[src/rtl/pcie_pkg.sv]
`default_nettype none
// +-----------------------------------------------------------------+
// | pcie_pkg : shared encodings for the VC scheduler slice          |
// | Rev 1.0                                                         |
// +-----------------------------------------------------------------+
package pcie_pkg;

  localparam logic [1:0] C_ARB_IDLE      = 2'd0;
  localparam logic [1:0] C_ARB_SERVE_VC0 = 2'd1;
  localparam logic [1:0] C_ARB_SERVE_VC1 = 2'd2;
  localparam logic [1:0] C_ARB_STALL     = 2'd3;

  localparam logic C_FLOW_RUN  = 1'b0;
  localparam logic C_FLOW_HOLD = 1'b1;

  localparam logic C_VC0 = 1'b0;
  localparam logic C_VC1 = 1'b1;

  localparam int C_THRESH_W = 4;

endpackage
`default_nettype wire

[src/rtl/vc_flow_ctrl.sv]
`default_nettype none
// +-----------------------------------------------------------------+
// | vc_flow_ctrl : per-VC RUN/HOLD pause / continue generator       |
// | Rev 1.0                                                         |
// +-----------------------------------------------------------------+
module vc_flow_ctrl
  import pcie_pkg::*;
#(
  parameter int CNT_W = 4
) (
  input  logic                  clk,
  input  logic                  reset,
  input  logic [C_THRESH_W-1:0] umbral_a,
  input  logic [C_THRESH_W-1:0] umbral_b,
  input  logic [CNT_W-1:0]      count,
  output logic                  pause,
  output logic                  cont
);

  localparam int W = (CNT_W > C_THRESH_W) ? CNT_W : C_THRESH_W;

  logic         r_state;
  logic [W-1:0] w_cnt;
  logic [W-1:0] w_a;
  logic [W-1:0] w_b;

  assign w_cnt = W'(count);
  assign w_a   = W'(umbral_a);
  assign w_b   = W'(umbral_b);

  // Release is tested only from HOLD, so overlapping thresholds let it win.
  always_ff @(posedge clk or negedge reset) begin
    if (!reset) begin
      r_state <= C_FLOW_RUN;
      cont    <= 1'b0;
    end else if (r_state == C_FLOW_HOLD) begin
      cont <= (w_cnt <= w_b);
      if (w_cnt <= w_b) r_state <= C_FLOW_RUN;
    end else begin
      cont <= 1'b0;
      if ((w_a != '0) && (w_cnt >= w_a)) r_state <= C_FLOW_HOLD;
    end
  end

  assign pause = (r_state == C_FLOW_HOLD);

endmodule
`default_nettype wire

[src/rtl/vc_scheduler.sv]
`default_nettype none
// +-----------------------------------------------------------------+
// | vc_scheduler : two-VC pop arbiter with VC0 burst limit and flow |
// | Rev 1.0                                                         |
// +-----------------------------------------------------------------+
module vc_scheduler
  import pcie_pkg::*;
#(
  parameter int ADDR_WIDTH = 3,
  parameter int BUS_SIZE   = 5,
  parameter int VC0_BURST  = 4
) (
  input  logic                  clk,
  input  logic                  reset,
  input  logic [C_THRESH_W-1:0] umbralA,
  input  logic [C_THRESH_W-1:0] umbralB,
  input  logic [ADDR_WIDTH:0]   vc0_count,
  input  logic [ADDR_WIDTH:0]   vc1_count,
  input  logic [BUS_SIZE:0]     vc0_data,
  input  logic [BUS_SIZE:0]     vc1_data,
  input  logic                  dest_pause,
  output logic                  pop_vc0,
  output logic                  pop_vc1,
  output logic [BUS_SIZE-1:0]   data_out,
  output logic                  valid_out,
  output logic                  pause_VC0,
  output logic                  pause_VC1,
  output logic                  continue_VC0,
  output logic                  continue_VC1
);

  localparam int CW = ADDR_WIDTH + 1;
  localparam int BW = $clog2(VC0_BURST + 1);
  localparam logic [BW-1:0] C_BURST_MAX = BW'(VC0_BURST);

  logic [1:0]    r_state;
  logic [1:0]    w_next;
  logic [BW-1:0] r_burst;
  logic [BW-1:0] w_burst_next;
  logic          r_started;
  logic          r_inflight;
  logic          r_sel_d;
  logic          w_has0;
  logic          w_has1;
  logic          w_unused;

  // Occupancy net of the pop already on the wire, so back-to-back pops never underflow.
  assign w_has0 = vc0_count > CW'(pop_vc0);
  assign w_has1 = vc1_count > CW'(pop_vc1);

  assign w_unused = ^{vc0_data[BUS_SIZE], vc1_data[BUS_SIZE]};

  always_comb begin
    w_next = C_ARB_IDLE;
    if (!r_started)
      w_next = C_ARB_IDLE;
    else if (dest_pause)
      w_next = C_ARB_STALL;
    else if (w_has0 && (!w_has1 || (r_burst < C_BURST_MAX)))
      w_next = C_ARB_SERVE_VC0;
    else if (w_has1)
      w_next = C_ARB_SERVE_VC1;
  end

  always_comb begin
    w_burst_next = r_burst;
    if (!w_has1 || (w_next == C_ARB_SERVE_VC1))
      w_burst_next = '0;
    else if ((w_next == C_ARB_SERVE_VC0) && (r_burst != C_BURST_MAX))
      w_burst_next = r_burst + BW'(1);
  end

  always_ff @(posedge clk or negedge reset) begin
    if (!reset) begin
      r_started  <= 1'b0;
      r_state    <= C_ARB_IDLE;
      r_burst    <= '0;
      pop_vc0    <= 1'b0;
      pop_vc1    <= 1'b0;
      r_inflight <= 1'b0;
      r_sel_d    <= C_VC0;
      valid_out  <= 1'b0;
      data_out   <= '0;
    end else begin
      r_started  <= 1'b1;
      r_state    <= w_next;
      r_burst    <= w_burst_next;
      pop_vc0    <= (w_next == C_ARB_SERVE_VC0);
      pop_vc1    <= (w_next == C_ARB_SERVE_VC1);
      r_inflight <= pop_vc0 | pop_vc1;
      r_sel_d    <= (r_state == C_ARB_SERVE_VC1) ? C_VC1 : C_VC0;
      valid_out  <= r_inflight;
      if (r_inflight)
        data_out <= (r_sel_d == C_VC1) ? vc1_data[BUS_SIZE-1:0] : vc0_data[BUS_SIZE-1:0];
    end
  end

  vc_flow_ctrl #(.CNT_W(CW)) u_flow_vc0 (
    .clk      (clk),
    .reset    (reset),
    .umbral_a (umbralA),
    .umbral_b (umbralB),
    .count    (vc0_count),
    .pause    (pause_VC0),
    .cont     (continue_VC0)
  );

  vc_flow_ctrl #(.CNT_W(CW)) u_flow_vc1 (
    .clk      (clk),
    .reset    (reset),
    .umbral_a (umbralA),
    .umbral_b (umbralB),
    .count    (vc1_count),
    .pause    (pause_VC1),
    .cont     (continue_VC1)
  );

endmodule
`default_nettype wire
[config.mk]
export PLATFORM = asap7
export DESIGN_NAME = vc_scheduler
export DESIGN_NICKNAME = d
export VERILOG_FILES = /design/src/rtl/pcie_pkg.sv /design/src/rtl/vc_flow_ctrl.sv /design/src/rtl/vc_scheduler.sv
export SDC_FILE = /design/constraint.sdc
export NUM_CORES = 1
export LEC_CHECK = 0
export ABC_AREA = 1
export ABC_CLOCK_PERIOD_IN_PS = 290
export BUFFER_PORTS_ARGS = -buffer_cell BUFx2_ASAP7_75t_R
export CAP_MARGIN = 10
export CORE_MARGIN = 1
export CORE_UTILIZATION = 25
export CORNER = BC
export CTS_BUF_LIST = BUFx16f_ASAP7_75t_R
export CTS_CLUSTER_DIAMETER = 15
export CTS_CLUSTER_SIZE = 10
export DETAILED_ROUTE_END_ITERATION = 8
export GPL_TIMING_DRIVEN = 1
export MAX_ROUTING_LAYER = M5
export PLACE_DENSITY = 0.46
export SKIP_LAST_GASP = 1
export SLEW_MARGIN = 0
export SYNTH_ARGS = -nofsm -noshare
export SYNTH_HDL_FRONTEND = slang
export SYNTH_SLANG_ARGS = --single-unit
[constraint.sdc]
# times in ps, capacitances in fF
create_clock -name clk -period 290 [get_ports clk]
set_input_delay 14.5 -clock clk [delete_from_list [all_inputs] [get_ports clk]]
set_output_delay 14.5 -clock clk [all_outputs]
set_load 1 [all_outputs]
==> results of run 1 <==
[repair_timing]
item                                   4_1_cts  5_1_grt
endpoints found under the hold margin       20        0
hold buffers                                 1        0
resized for setup                            0        0
[cells by family (layout without fill, tap and decap cells)]
logic type	Yosys count	count (layout)	synth area share (%)
AO/OA/AOI/OAI	43	43	27.8
buffers and inverters	39	81	10.2
AND/OR/NAND/NOR	38	38	21.7
flip-flops	20	20	40.1
other	1	21	0.231
[state kept, by name, indices dropped and copies added, names as in the netlist]
| name | count |
|---|---|
| r_state | 2 |
| r_started | 1 |
| data_out | 5 |
| u_flow_vc1.pause | 1 |
| u_flow_vc0.cont | 1 |
| pop_vc0 | 1 |
| r_burst | 3 |
| u_flow_vc0.pause | 1 |
| pop_vc1 | 1 |
| r_inflight | 1 |
| u_flow_vc1.cont | 1 |
| r_sel_d | 1 |
| valid_out | 1 |
[layer usage]
| metal | wire [µm] | track usage (%) |
|---|---|---|
| M2 | 141 | 8.75 |
| M3 | 167 | 8.04 |
| M4 | 25 | 1.69 |
| M5 | 20 | 1.80 |
| M6 | 0 | - |
| M7 | 0 | - |
[worst max-delay path, stage by stage, from the launching register on]
cell,delay [ps]
DFFASRHQNx1,54
INVx1,25
OAI21x1,13
NAND2x1,11
AOI21x1,14
NAND3x1,19
NAND2x1,13
NOR2x2,8
[Yosys cell counts]
master / count
DFFASRHQNx1: 20
OA21x2: 4
NAND2x2: 2
OAI21x1: 5
AND2x4: 1
NAND3x1: 3
BUFx6f: 1
OR2x2: 1
AOI22x1: 10
OR4x1: 1
NOR2x1: 10
AND2x2: 1
NOR3x2: 1
BUFx2: 2
OA211x2: 1
AO21x1: 3
OA22x2: 1
OAI22x1: 1
INVx2: 4
INVx1: 32
AO22x1: 3
NOR2x2: 3
TIEHIx1: 1
AOI21x1: 15
NAND2x1: 15
[area by class of cell]
class	count	share of cell area, %
sequential	20	29.9
tap	62	7.13
multi-input combinational	81	37.0
clock buffer	3	3.80
timing repair buffer	41	11.8
tie	21	3.62
clock inverter	1	0.288
inverter	36	6.44
[path summary, 6_finish.rpt]
kind / start / end / depth (start not counted)
max: r_burst[2] / r_burst[1] / 7
min: vc0_data[3] / data_out[3] / 3
max reg2reg: r_burst[2] / r_burst[1] / 7
min reg2reg: r_state[1] / r_sel_d / 1
max in group asynchronous: reset / u_flow_vc1.pause / 2
min in group asynchronous: reset / r_burst[1] / 2
[power by group through the flow]
stage                     sequential, mW  clock [mW]  combinational (mW)
after detailed placement           0.177           0               0.165
final                              0.175       0.139               0.162
after CTS                          0.176       0.142               0.165
after global routing               0.179       0.144               0.173
after global placement             0.177           0               0.164
after floorplan                    0.166           0               0.126
[metrics by stage]
| stage | setup slack [ps] | instance area, µm² | power (mW) |
|---|---|---|---|
| after global placement | 118 | 24.2 | 0.341 |
| after floorplan | 130 | 19.8 | 0.292 |
| final | 118 | 25.3 | 0.477 |
| after CTS | 117 | 25.3 | 0.483 |
| after detailed placement | 118 | 24.2 | 0.342 |
| after global routing | 109 | 25.3 | 0.496 |
[cell usage in the layout, fill, tap and decap left out]
cell / n
TIEHIx1: 21
BUFx2: 41
OAI22x1: 1
OR4x1: 1
NOR2x2: 3
AOI21x1: 15
OA21x2: 4
INVx1: 32
NAND2x1: 15
AND2x2: 1
BUFx16f: 3
AO22x1: 3
NOR3x2: 1
INVx2: 4
NOR2x1: 10
NAND2x2: 2
NAND3x1: 3
AND2x4: 1
DFFASRHQNx1: 20
INVx3: 1
AOI22x1: 10
OA22x2: 1
OR2x2: 1
OAI21x1: 5
AO21x1: 3
OA211x2: 1
==> reports/qor.csv, run 1 <==
metric;value;unit
ys_ff_latch;20;
worstMarginPinSlew;98.1;ps
cts-root-buf;BUFx16f;
dpl.hpwl;300;µm
clk_latency;29;ps
regArea;7.58;µm²
core_area;72.3;µm²
layoutNonFillerInstCount;265;
period_share;59.2;%
fin_skew;1.51;ps
diodes;0;
multi_input_comb_area;9.37;µm²
grt_usage;5.40;%
n_fill_cell;400;
timing.max_cap.violations;0;
ioPinCount;43;
portBuffers;40;
synthCells;141;
end_kind;flop;
place.gp.congestion;0.541;
placement_rows;31;
die-width;10.7;µm
power_switching;0.167;mW
p_per_area;18800;nW/µm²
cts-buffers-inserted;3;
fp.dieH;10.7;µm
ant_nets;0;
timing.fmax;5830;MHz
cts.clk_slew.worst_paths;9;ps
grt-ovfl-total;0;
synth_warnings;1;
tns;0;ps
yosysTopAreaCell;DFFASRHQNx1;
cellLeakagePower;11.3;nW
grt_max_degree;21;
synth.yosys.seq_area_share;40.1;%
cts_max_level;1;
r2r_setup_slack;118;ps
finalWirelength;355;µm
num_vias;1322;
dpl.cell_count;260;
synth_cell_types;25;
syn-cell-area;18.9;µm²
drt_first_pass_iters;2;
arrival;187;ps
grt_pass1_vias;1326;
nNetsFinal;235;
whs;1.72;ps
synth_area_leaders;DFFASRHQNx1 (40%), AOI21x1 (9.2%), AOI22x1 (7.7%), INVx1 (7.4%), NAND2x1 (6.9%);
yosysTopAreaCellShare;40.1;%
cts_tree;built;
utilization;35.0;%
hold_viol_final;0;
clkSinkCount;20;
status;complete, no violations;
drc;0;
grt_first_pass_wirelength;608;µm
syn2layout_area_growth;33.9;%
intPower;0.310;mW
cts_setup_buffers;0;
p_sw_share;34.9;%
slew_viol_final;0;
ir_worst_vdd;4730;µV
start_util;26.2;%
wl_per_cell;1.34;µm
clkPwrFrac;29.2;%
relSlewSlack;69.4;%
drive_above_1_share;31.5;%
cts_buffer_depth;2;
syn_avg_cell_area;0.134;µm²
drt_iter0_drc;7;
rsz0062_at_grt;false;
viasPerCell;4.99;
cp_max_fo;4;
worstPathRequired;305;ps
start_kind;flop;
dieArea;114;µm²
setup_viol;0;
period_minus_slack;172;ps
seqPwrFrac;36.7;%
crit_type;reg -> reg;
hp-class;in -> reg;
pwr-share-comb;34.1;%
No activity file was read; power rests on OpenSTA's default activity.
==> inputs of run 2 (changes only) <==
Settings changed: ABC_CLOCK_PERIOD_IN_PS 290 to 165.
Clock period 290 ps to 165 ps, I/O delays scaled along.
==> reports/qor.csv, run 2 (synthesized netlist as in run 1, its figures left out) <==
metric;value;unit;change
cts_tree;built;;
rsz0062_at_grt;false;;
drive_above_1_share;37.4;%;+5.9 points
hp-class;in -> reg;;
clkSinkCount;20;;unchanged
worst-path-buf-inv;1;;unchanged
portBuffers;40;;unchanged
ant_nets;0;;unchanged
fin_area;26.8;µm²;+5.9%
place.gp.congestion;0.541;;about the same
nNetsFinal;254;;+8.1%
die-width;10.7;µm;unchanged
dieArea;114;µm²;unchanged
regMostFlops;data_out;;
cts_max_level;1;;unchanged
drc;0;;unchanged
tns;0;ps;unchanged
relSlewSlack;78.2;%;+8.8 points
diodes;0;;unchanged
cts_buffer_depth;2;;unchanged
hold_viol_final;0;;unchanged
start_kind;flop;;
grt_pass1_vias;1407;;+6.1%
timing.max_cap.violations;0;;unchanged
grt-ovfl-total;0;;unchanged
wl_per_cell;1.27;µm;-4.9%
status;complete, no violations;;
syn2layout_area_growth;41.8;%;
cp_max_fo;3;;-1
period_minus_slack;157;ps;-14.9 ps
grt_max_degree;21;;unchanged
period_share;95.0;%;+36 points
ir_worst_vdd;7880;µV;+67%
ioPinCount;43;;unchanged
final_common_cell;BUFx2;;
clk_latency;29;ps;about the same
end_kind;flop;;
placement_rows;31;;unchanged
holdBufCountCts;12;;+11
cts-buffers-inserted;3;;unchanged
viasPerCell;4.82;;-3.3%
place_area;24.8;µm²;+2.5%
cellLeakagePower;12.5;nW;+11%
finalWirelength;362;µm;+2.0%
mostFrequentLayoutCells;BUFx2 (53), INVx1 (32), TIEHIx1 (21);;
m4_length;25;µm;unchanged
grt_usage;5.47;%;+0.068 points
dpl.hpwl;305;µm;+1.7%
start_util;26.2;%;unchanged
slew_viol_final;0;;unchanged
num_vias;1370;;+3.6%
setup_viol;0;;unchanged
cts_setup_buffers;0;;unchanged
fin_skew;1.42;ps;-0.0973 ps
drt_iter0_drc;8;;+1
max_stage_delay;43;ps;-11 ps
path_cells;NAND2x1 -> INVx1 -> NOR2x1 -> OAI21x1 -> AOI21x1 -> AOI21x1 -> NAND2x1 -> NOR2x2;;
wl_m2;145;µm;+2.8%
top_regs;data_out (5), r_burst (3), r_state (2);;
crit_type;reg -> reg;;
fp.dieH;10.7;µm;unchanged
cts-root-buf;BUFx16f;;
timing.fmax;6380;MHz;+9.5%
largest_reg_flops;5;;unchanged
critPathTopFamily;simple AND/OR/NAND/NOR gates;;
worstMarginPinSlew;69.8;ps;-28.3 ps
cts.clk_slew.worst_paths;8;ps;about the same
core_area;72.3;µm²;unchanged
arrival;172;ps;-15 ps
cp_slowest_cell;DFFASRHQNx1;;
drt_first_pass_iters;3;;+1
p_per_area;33000;nW/µm²;+75%
ctsResizeCount;0;;unchanged
grt_first_pass_wirelength;623;µm;+2.5%
wl_m3;174;µm;+4.2%
worstPathRequired;180;ps;-125 ps
-- run 2: path summary, 6_finish.rpt --
check	from	end	slack, ps	cells past startpoint
max in group asynchronous	reset	u_flow_vc1.pause	138	3
worst min-delay path	umbralB[2]	u_flow_vc0.cont	1	3
min in group asynchronous	reset	r_burst[1]	9	3
worst min register to register	r_state[1]	r_sel_d	36	1
worst max register to register	pop_vc0	r_burst[1]	8	8
worst max-delay path	pop_vc0	r_burst[1]	8	8
-- run 2: final cells by class --
| type | instances | area [µm²] |
|---|---|---|
| Fill cell | 382 | 45.5 |
| Multi-Input combinational cell | 81 | 9.37 |
| Sequential cell | 20 | 7.58 |
| Timing Repair Buffer | 60 | 4.48 |
| Tap cell | 62 | 1.81 |
| Inverter | 36 | 1.63 |
| Clock buffer | 3 | 0.962 |
| Tie cell | 21 | 0.919 |
| Clock inverter | 1 | 0.0729 |
-- run 2: layer usage --
| layer | up-vias | track usage [%] | part of all wire [%] |
|---|---|---|---|
| M7 | - | - | 0 |
| M6 | 0 | - | 0 |
| M5 | 0 | 1.61 | 4.7 |
| M4 | 23 | 1.15 | 6.9 |
| M3 | 53 | 8.57 | 48 |
| M2 | 707 | 9.06 | 40 |
| M1 | 587 | - | - |
-- run 2: stage by stage --
step / utilization, % / power [mW] / hold slack (ps) / std cells / worst slack, ps
floorplan: - / 0.513 / -8.65 / 161 / 5.17
global placement: 34.4 / 0.617 / 19.1 / 267 / 8.04
detailed placement: 34.4 / 0.617 / 19.4 / 267 / 8.33
CTS: 37.0 / 0.895 / 0.333 / 283 / 6.84
global route: 37.1 / 0.920 / 1.64 / 284 / 1.08
finish: 37.1 / 0.885 / 1.40 / 284 / 8.33
-- run 2: power breakdown --
group / total, mW / internal, mW / switching (mW)
clock: 0.246 / 0.169 / 0.0768
combinational: 0.353 / 0.166 / 0.187
sequential: 0.286 / 0.246 / 0.0399
total: 0.885 / 0.582 / 0.304
-- run 2: worst reg2reg max path, stage by stage (launching register included) --
cell	delay, ps
DFFASRHQNx1	43
NAND2x1	12
INVx1	9
NOR2x1	13
OAI21x1	15
AOI21x1	12
AOI21x1	19
NAND2x1	13
NOR2x2	8
==> inputs of run 3 (changes only) <==
Settings changed: ABC_AREA 1 to not set, PLACE_DENSITY 0.46 to 0.47, SKIP_CTS_REPAIR_TIMING set to 1, SKIP_LAST_GASP 1 to not set.
==> reports/qor.csv, run 3 <==
metric;value;unit;change
p_sw_share;30.0;%;-4.3 points
die-width;10.2;µm;-5.0%
hp-class;in -> async;;
synth.yosys.seq_area_share;45.5;%;+5.4 points
syn-cell-area;16.7;µm²;-12%
ioPinCount;43;;unchanged
pwr-share-comb;35.8;%;-4.1 points
cts_tree;built;;
grt_max_degree;21;;unchanged
relSlewSlack;78.9;%;+0.75 points
r2r-end;r_burst[0];;
ys_ff_latch;20;;unchanged
viasPerCell;5.23;;+8.4%
wl_m3;164;µm;-5.7%
mostFrequentLayoutCells;BUFx2 (41), INVx1 (30), TIEHIx1 (21);;
reg2reg_depth;5;;-3
cp_max_fo;5;;+2
clk_latency;29;ps;about the same
power.total;0.825;mW;-6.8%
worstPathRequired;181;ps;about the same
synthCells;126;;-11%
wl_per_cell;1.31;µm;+3.0%
yosysTopAreaCellShare;45.5;%;+5.4 points
worstMarginPinSlew;67.4;ps;-2.41 ps
synth_common_cells;INVx1 (30), DFFASRHQNx1 (20), AND2x2 (14), AO21x1 (14), NAND2x1 (6);;
drt_first_pass_iters;2;;-1
fin_skew;1.92;ps;+0.505 ps
dpl.cell_count;244;;-8.6%
r2r-start;pop_vc1;;
seqPwrFrac;35.3;%;+3.0 points
synth_warnings;1;;unchanged
synth_area_leaders;DFFASRHQNx1 (45%), INVx1 (7.9%), AND2x2 (7.3%), AO21x1 (7.3%), NAND2x1 (3.1%);;
dr.max_layer_used;M5;;
nNetsFinal;223;;-12%
synth_cell_types;28;;+12%
portBuffers;40;;unchanged
grt-ovfl-total;0;;unchanged
ir_worst_vdd;7460;µV;-5.3%
final_common_cell;BUFx2;;
power_switching;0.248;mW;-18%
ys.flop_type;DFFASRHQNx1;;
drive_above_1_share;40.3;%;+2.9 points
regMostFlops;data_out;;
rsz0062_at_grt;false;;
timing.max_cap.violations;0;;unchanged
p_per_area;35600;nW/µm²;+7.9%
place_area;22.1;µm²;-11%
clkSinkCount;20;;unchanged
top_regs;data_out (5), r_burst (3), r_state (2);;
layoutNonFillerInstCount;249;;-12%
cts_buffer_depth;2;;unchanged
drc;0;;unchanged
setup_viol;0;;unchanged
violations;negative hold slack;;
place_ws;15.7;ps;+7.42 ps
grt_first_pass_wirelength;528;µm;-15%
syn2layout_area_growth;39.1;%;
fin_area;23.2;µm²;-14%
yosysMostFrequentCell;INVx1;;
diodes;0;;unchanged
whs;-1.58;ps;-2.97 ps
place.gp.congestion;0.542;;+0.22%
cts-buffers-inserted;3;;unchanged
grt_usage;5.30;%;-0.17 points
grt_pass1_vias;1283;;-8.8%
drt_iter0_drc;9;;+1
cts-root-buf;BUFx16f;;
cts.clk_slew.worst_paths;9;ps;about the same
tns;0;ps;unchanged
wl_m2;110;µm;-24%
ant_nets;0;;unchanged
largest_reg_flops;5;;unchanged
intPower;0.578;mW;-0.66%
start_kind;flop;;
utilization;36.6;%;-0.55 points
async_reset_ff_share;100;%;unchanged
yosysTopAreaCell;DFFASRHQNx1;;
syn_avg_cell_area;0.132;µm²;-1.5%
worst_slack;15.6;ps;+7.29 ps
status;finished, violations left;;
period_minus_slack;149;ps;-7.29 ps
start_util;26.3;%;+0.11 points
end_kind;flop;;
core_area;63.4;µm²;-12%
clkPwrFrac;29.0;%;+1.2 points
fp.dieH;10.2;µm;-5.0%
timing.fmax;6690;MHz;+4.9%
crit_type;reg -> reg;;
r2r_setup_slack;16;ps;+7 ps
finalWirelength;327;µm;-9.7%
cellLeakagePower;11.0;nW;-12%
arrival;166;ps;-6 ps
hold_viol_final;6;;+6
placement_rows;29;;-6.5%
m4_length;22;µm;-12%
slew_viol_final;0;;unchanged
cts_max_level;1;;unchanged
dieArea;103;µm²;-9.8%
num_vias;1302;;-5.0%
period_share;90.5;%;-4.4 points
dpl.hpwl;279;µm;-8.5%
-- run 3: cell count changes after synthesis, moves of 4 or more --
cell / change
OR3x1: +4
AOI22x1: -10
AO21x1: +11
AND2x2: +13
AOI21x1: -11
NAND2x1: -9
NOR2x1: -8
-- run 3: how the worst max path moves through the flow --
stage	start	to	slack, ps	depth (start not counted)
2_1_floorplan	pop_vc1	r_burst[0]	8	6
3_3_place_gp	pop_vc1	r_burst[0]	17	5
3_5_place_dp	pop_vc1	r_burst[0]	16	5
4_1_cts	pop_vc1	r_burst[0]	15	5
5_1_grt	pop_vc0	r_burst[0]	12	4
6_report	pop_vc1	r_burst[0]	16	5
-- run 3: kinds of logic after synthesis --
| logic type | Yosys count | share of synthesized area, % |
|---|---|---|
| compound gates | 37 | 24.8 |
| fa+ha+maj | 2 | 1.57 |
| buf+inv | 32 | 9.10 |
| flops | 20 | 45.5 |
| other cells | 1 | 0.262 |
| simple gates | 34 | 18.7 |
-- run 3: power groups by stage --
stage / Clock [mW] / Combinational (mW) / Sequential (mW)
after floorplan: 0 / 0.213 / 0.290
after global placement: 0 / 0.296 / 0.293
after detailed placement: 0 / 0.297 / 0.294
after CTS: 0.242 / 0.298 / 0.292
after global routing: 0.247 / 0.311 / 0.295
final: 0.239 / 0.295 / 0.291
-- run 3: worst max-delay path, cell delays in order, from the launching register on --
cell	delay, ps
DFFASRHQNx1	41
AND2x2	19
OAI21x1	11
AND3x2	28
OA211x2	22
OA21x2	15
-- run 3: layout make-up --
type / count / area, µm²
fillers: 330 / 40.2
clock buffers: 3 / 0.962
clock inverters: 1 / 0.0583
inverters: 31 / 1.37
repair buffers: 42 / 3.08
multi-input cells: 73 / 7.52
tie cells: 21 / 0.919
well taps: 58 / 1.69
flip-flops and latches: 20 / 7.58
-- run 3: metal layers --
layer | global-route usage [%] | up-vias
M3 | 8.54 | 65
M2 | 7.04 | 682
M1 | - | 520
M7 | - | -
M4 | 1.81 | 35
M5 | 2.52 | 0
M6 | - | 0
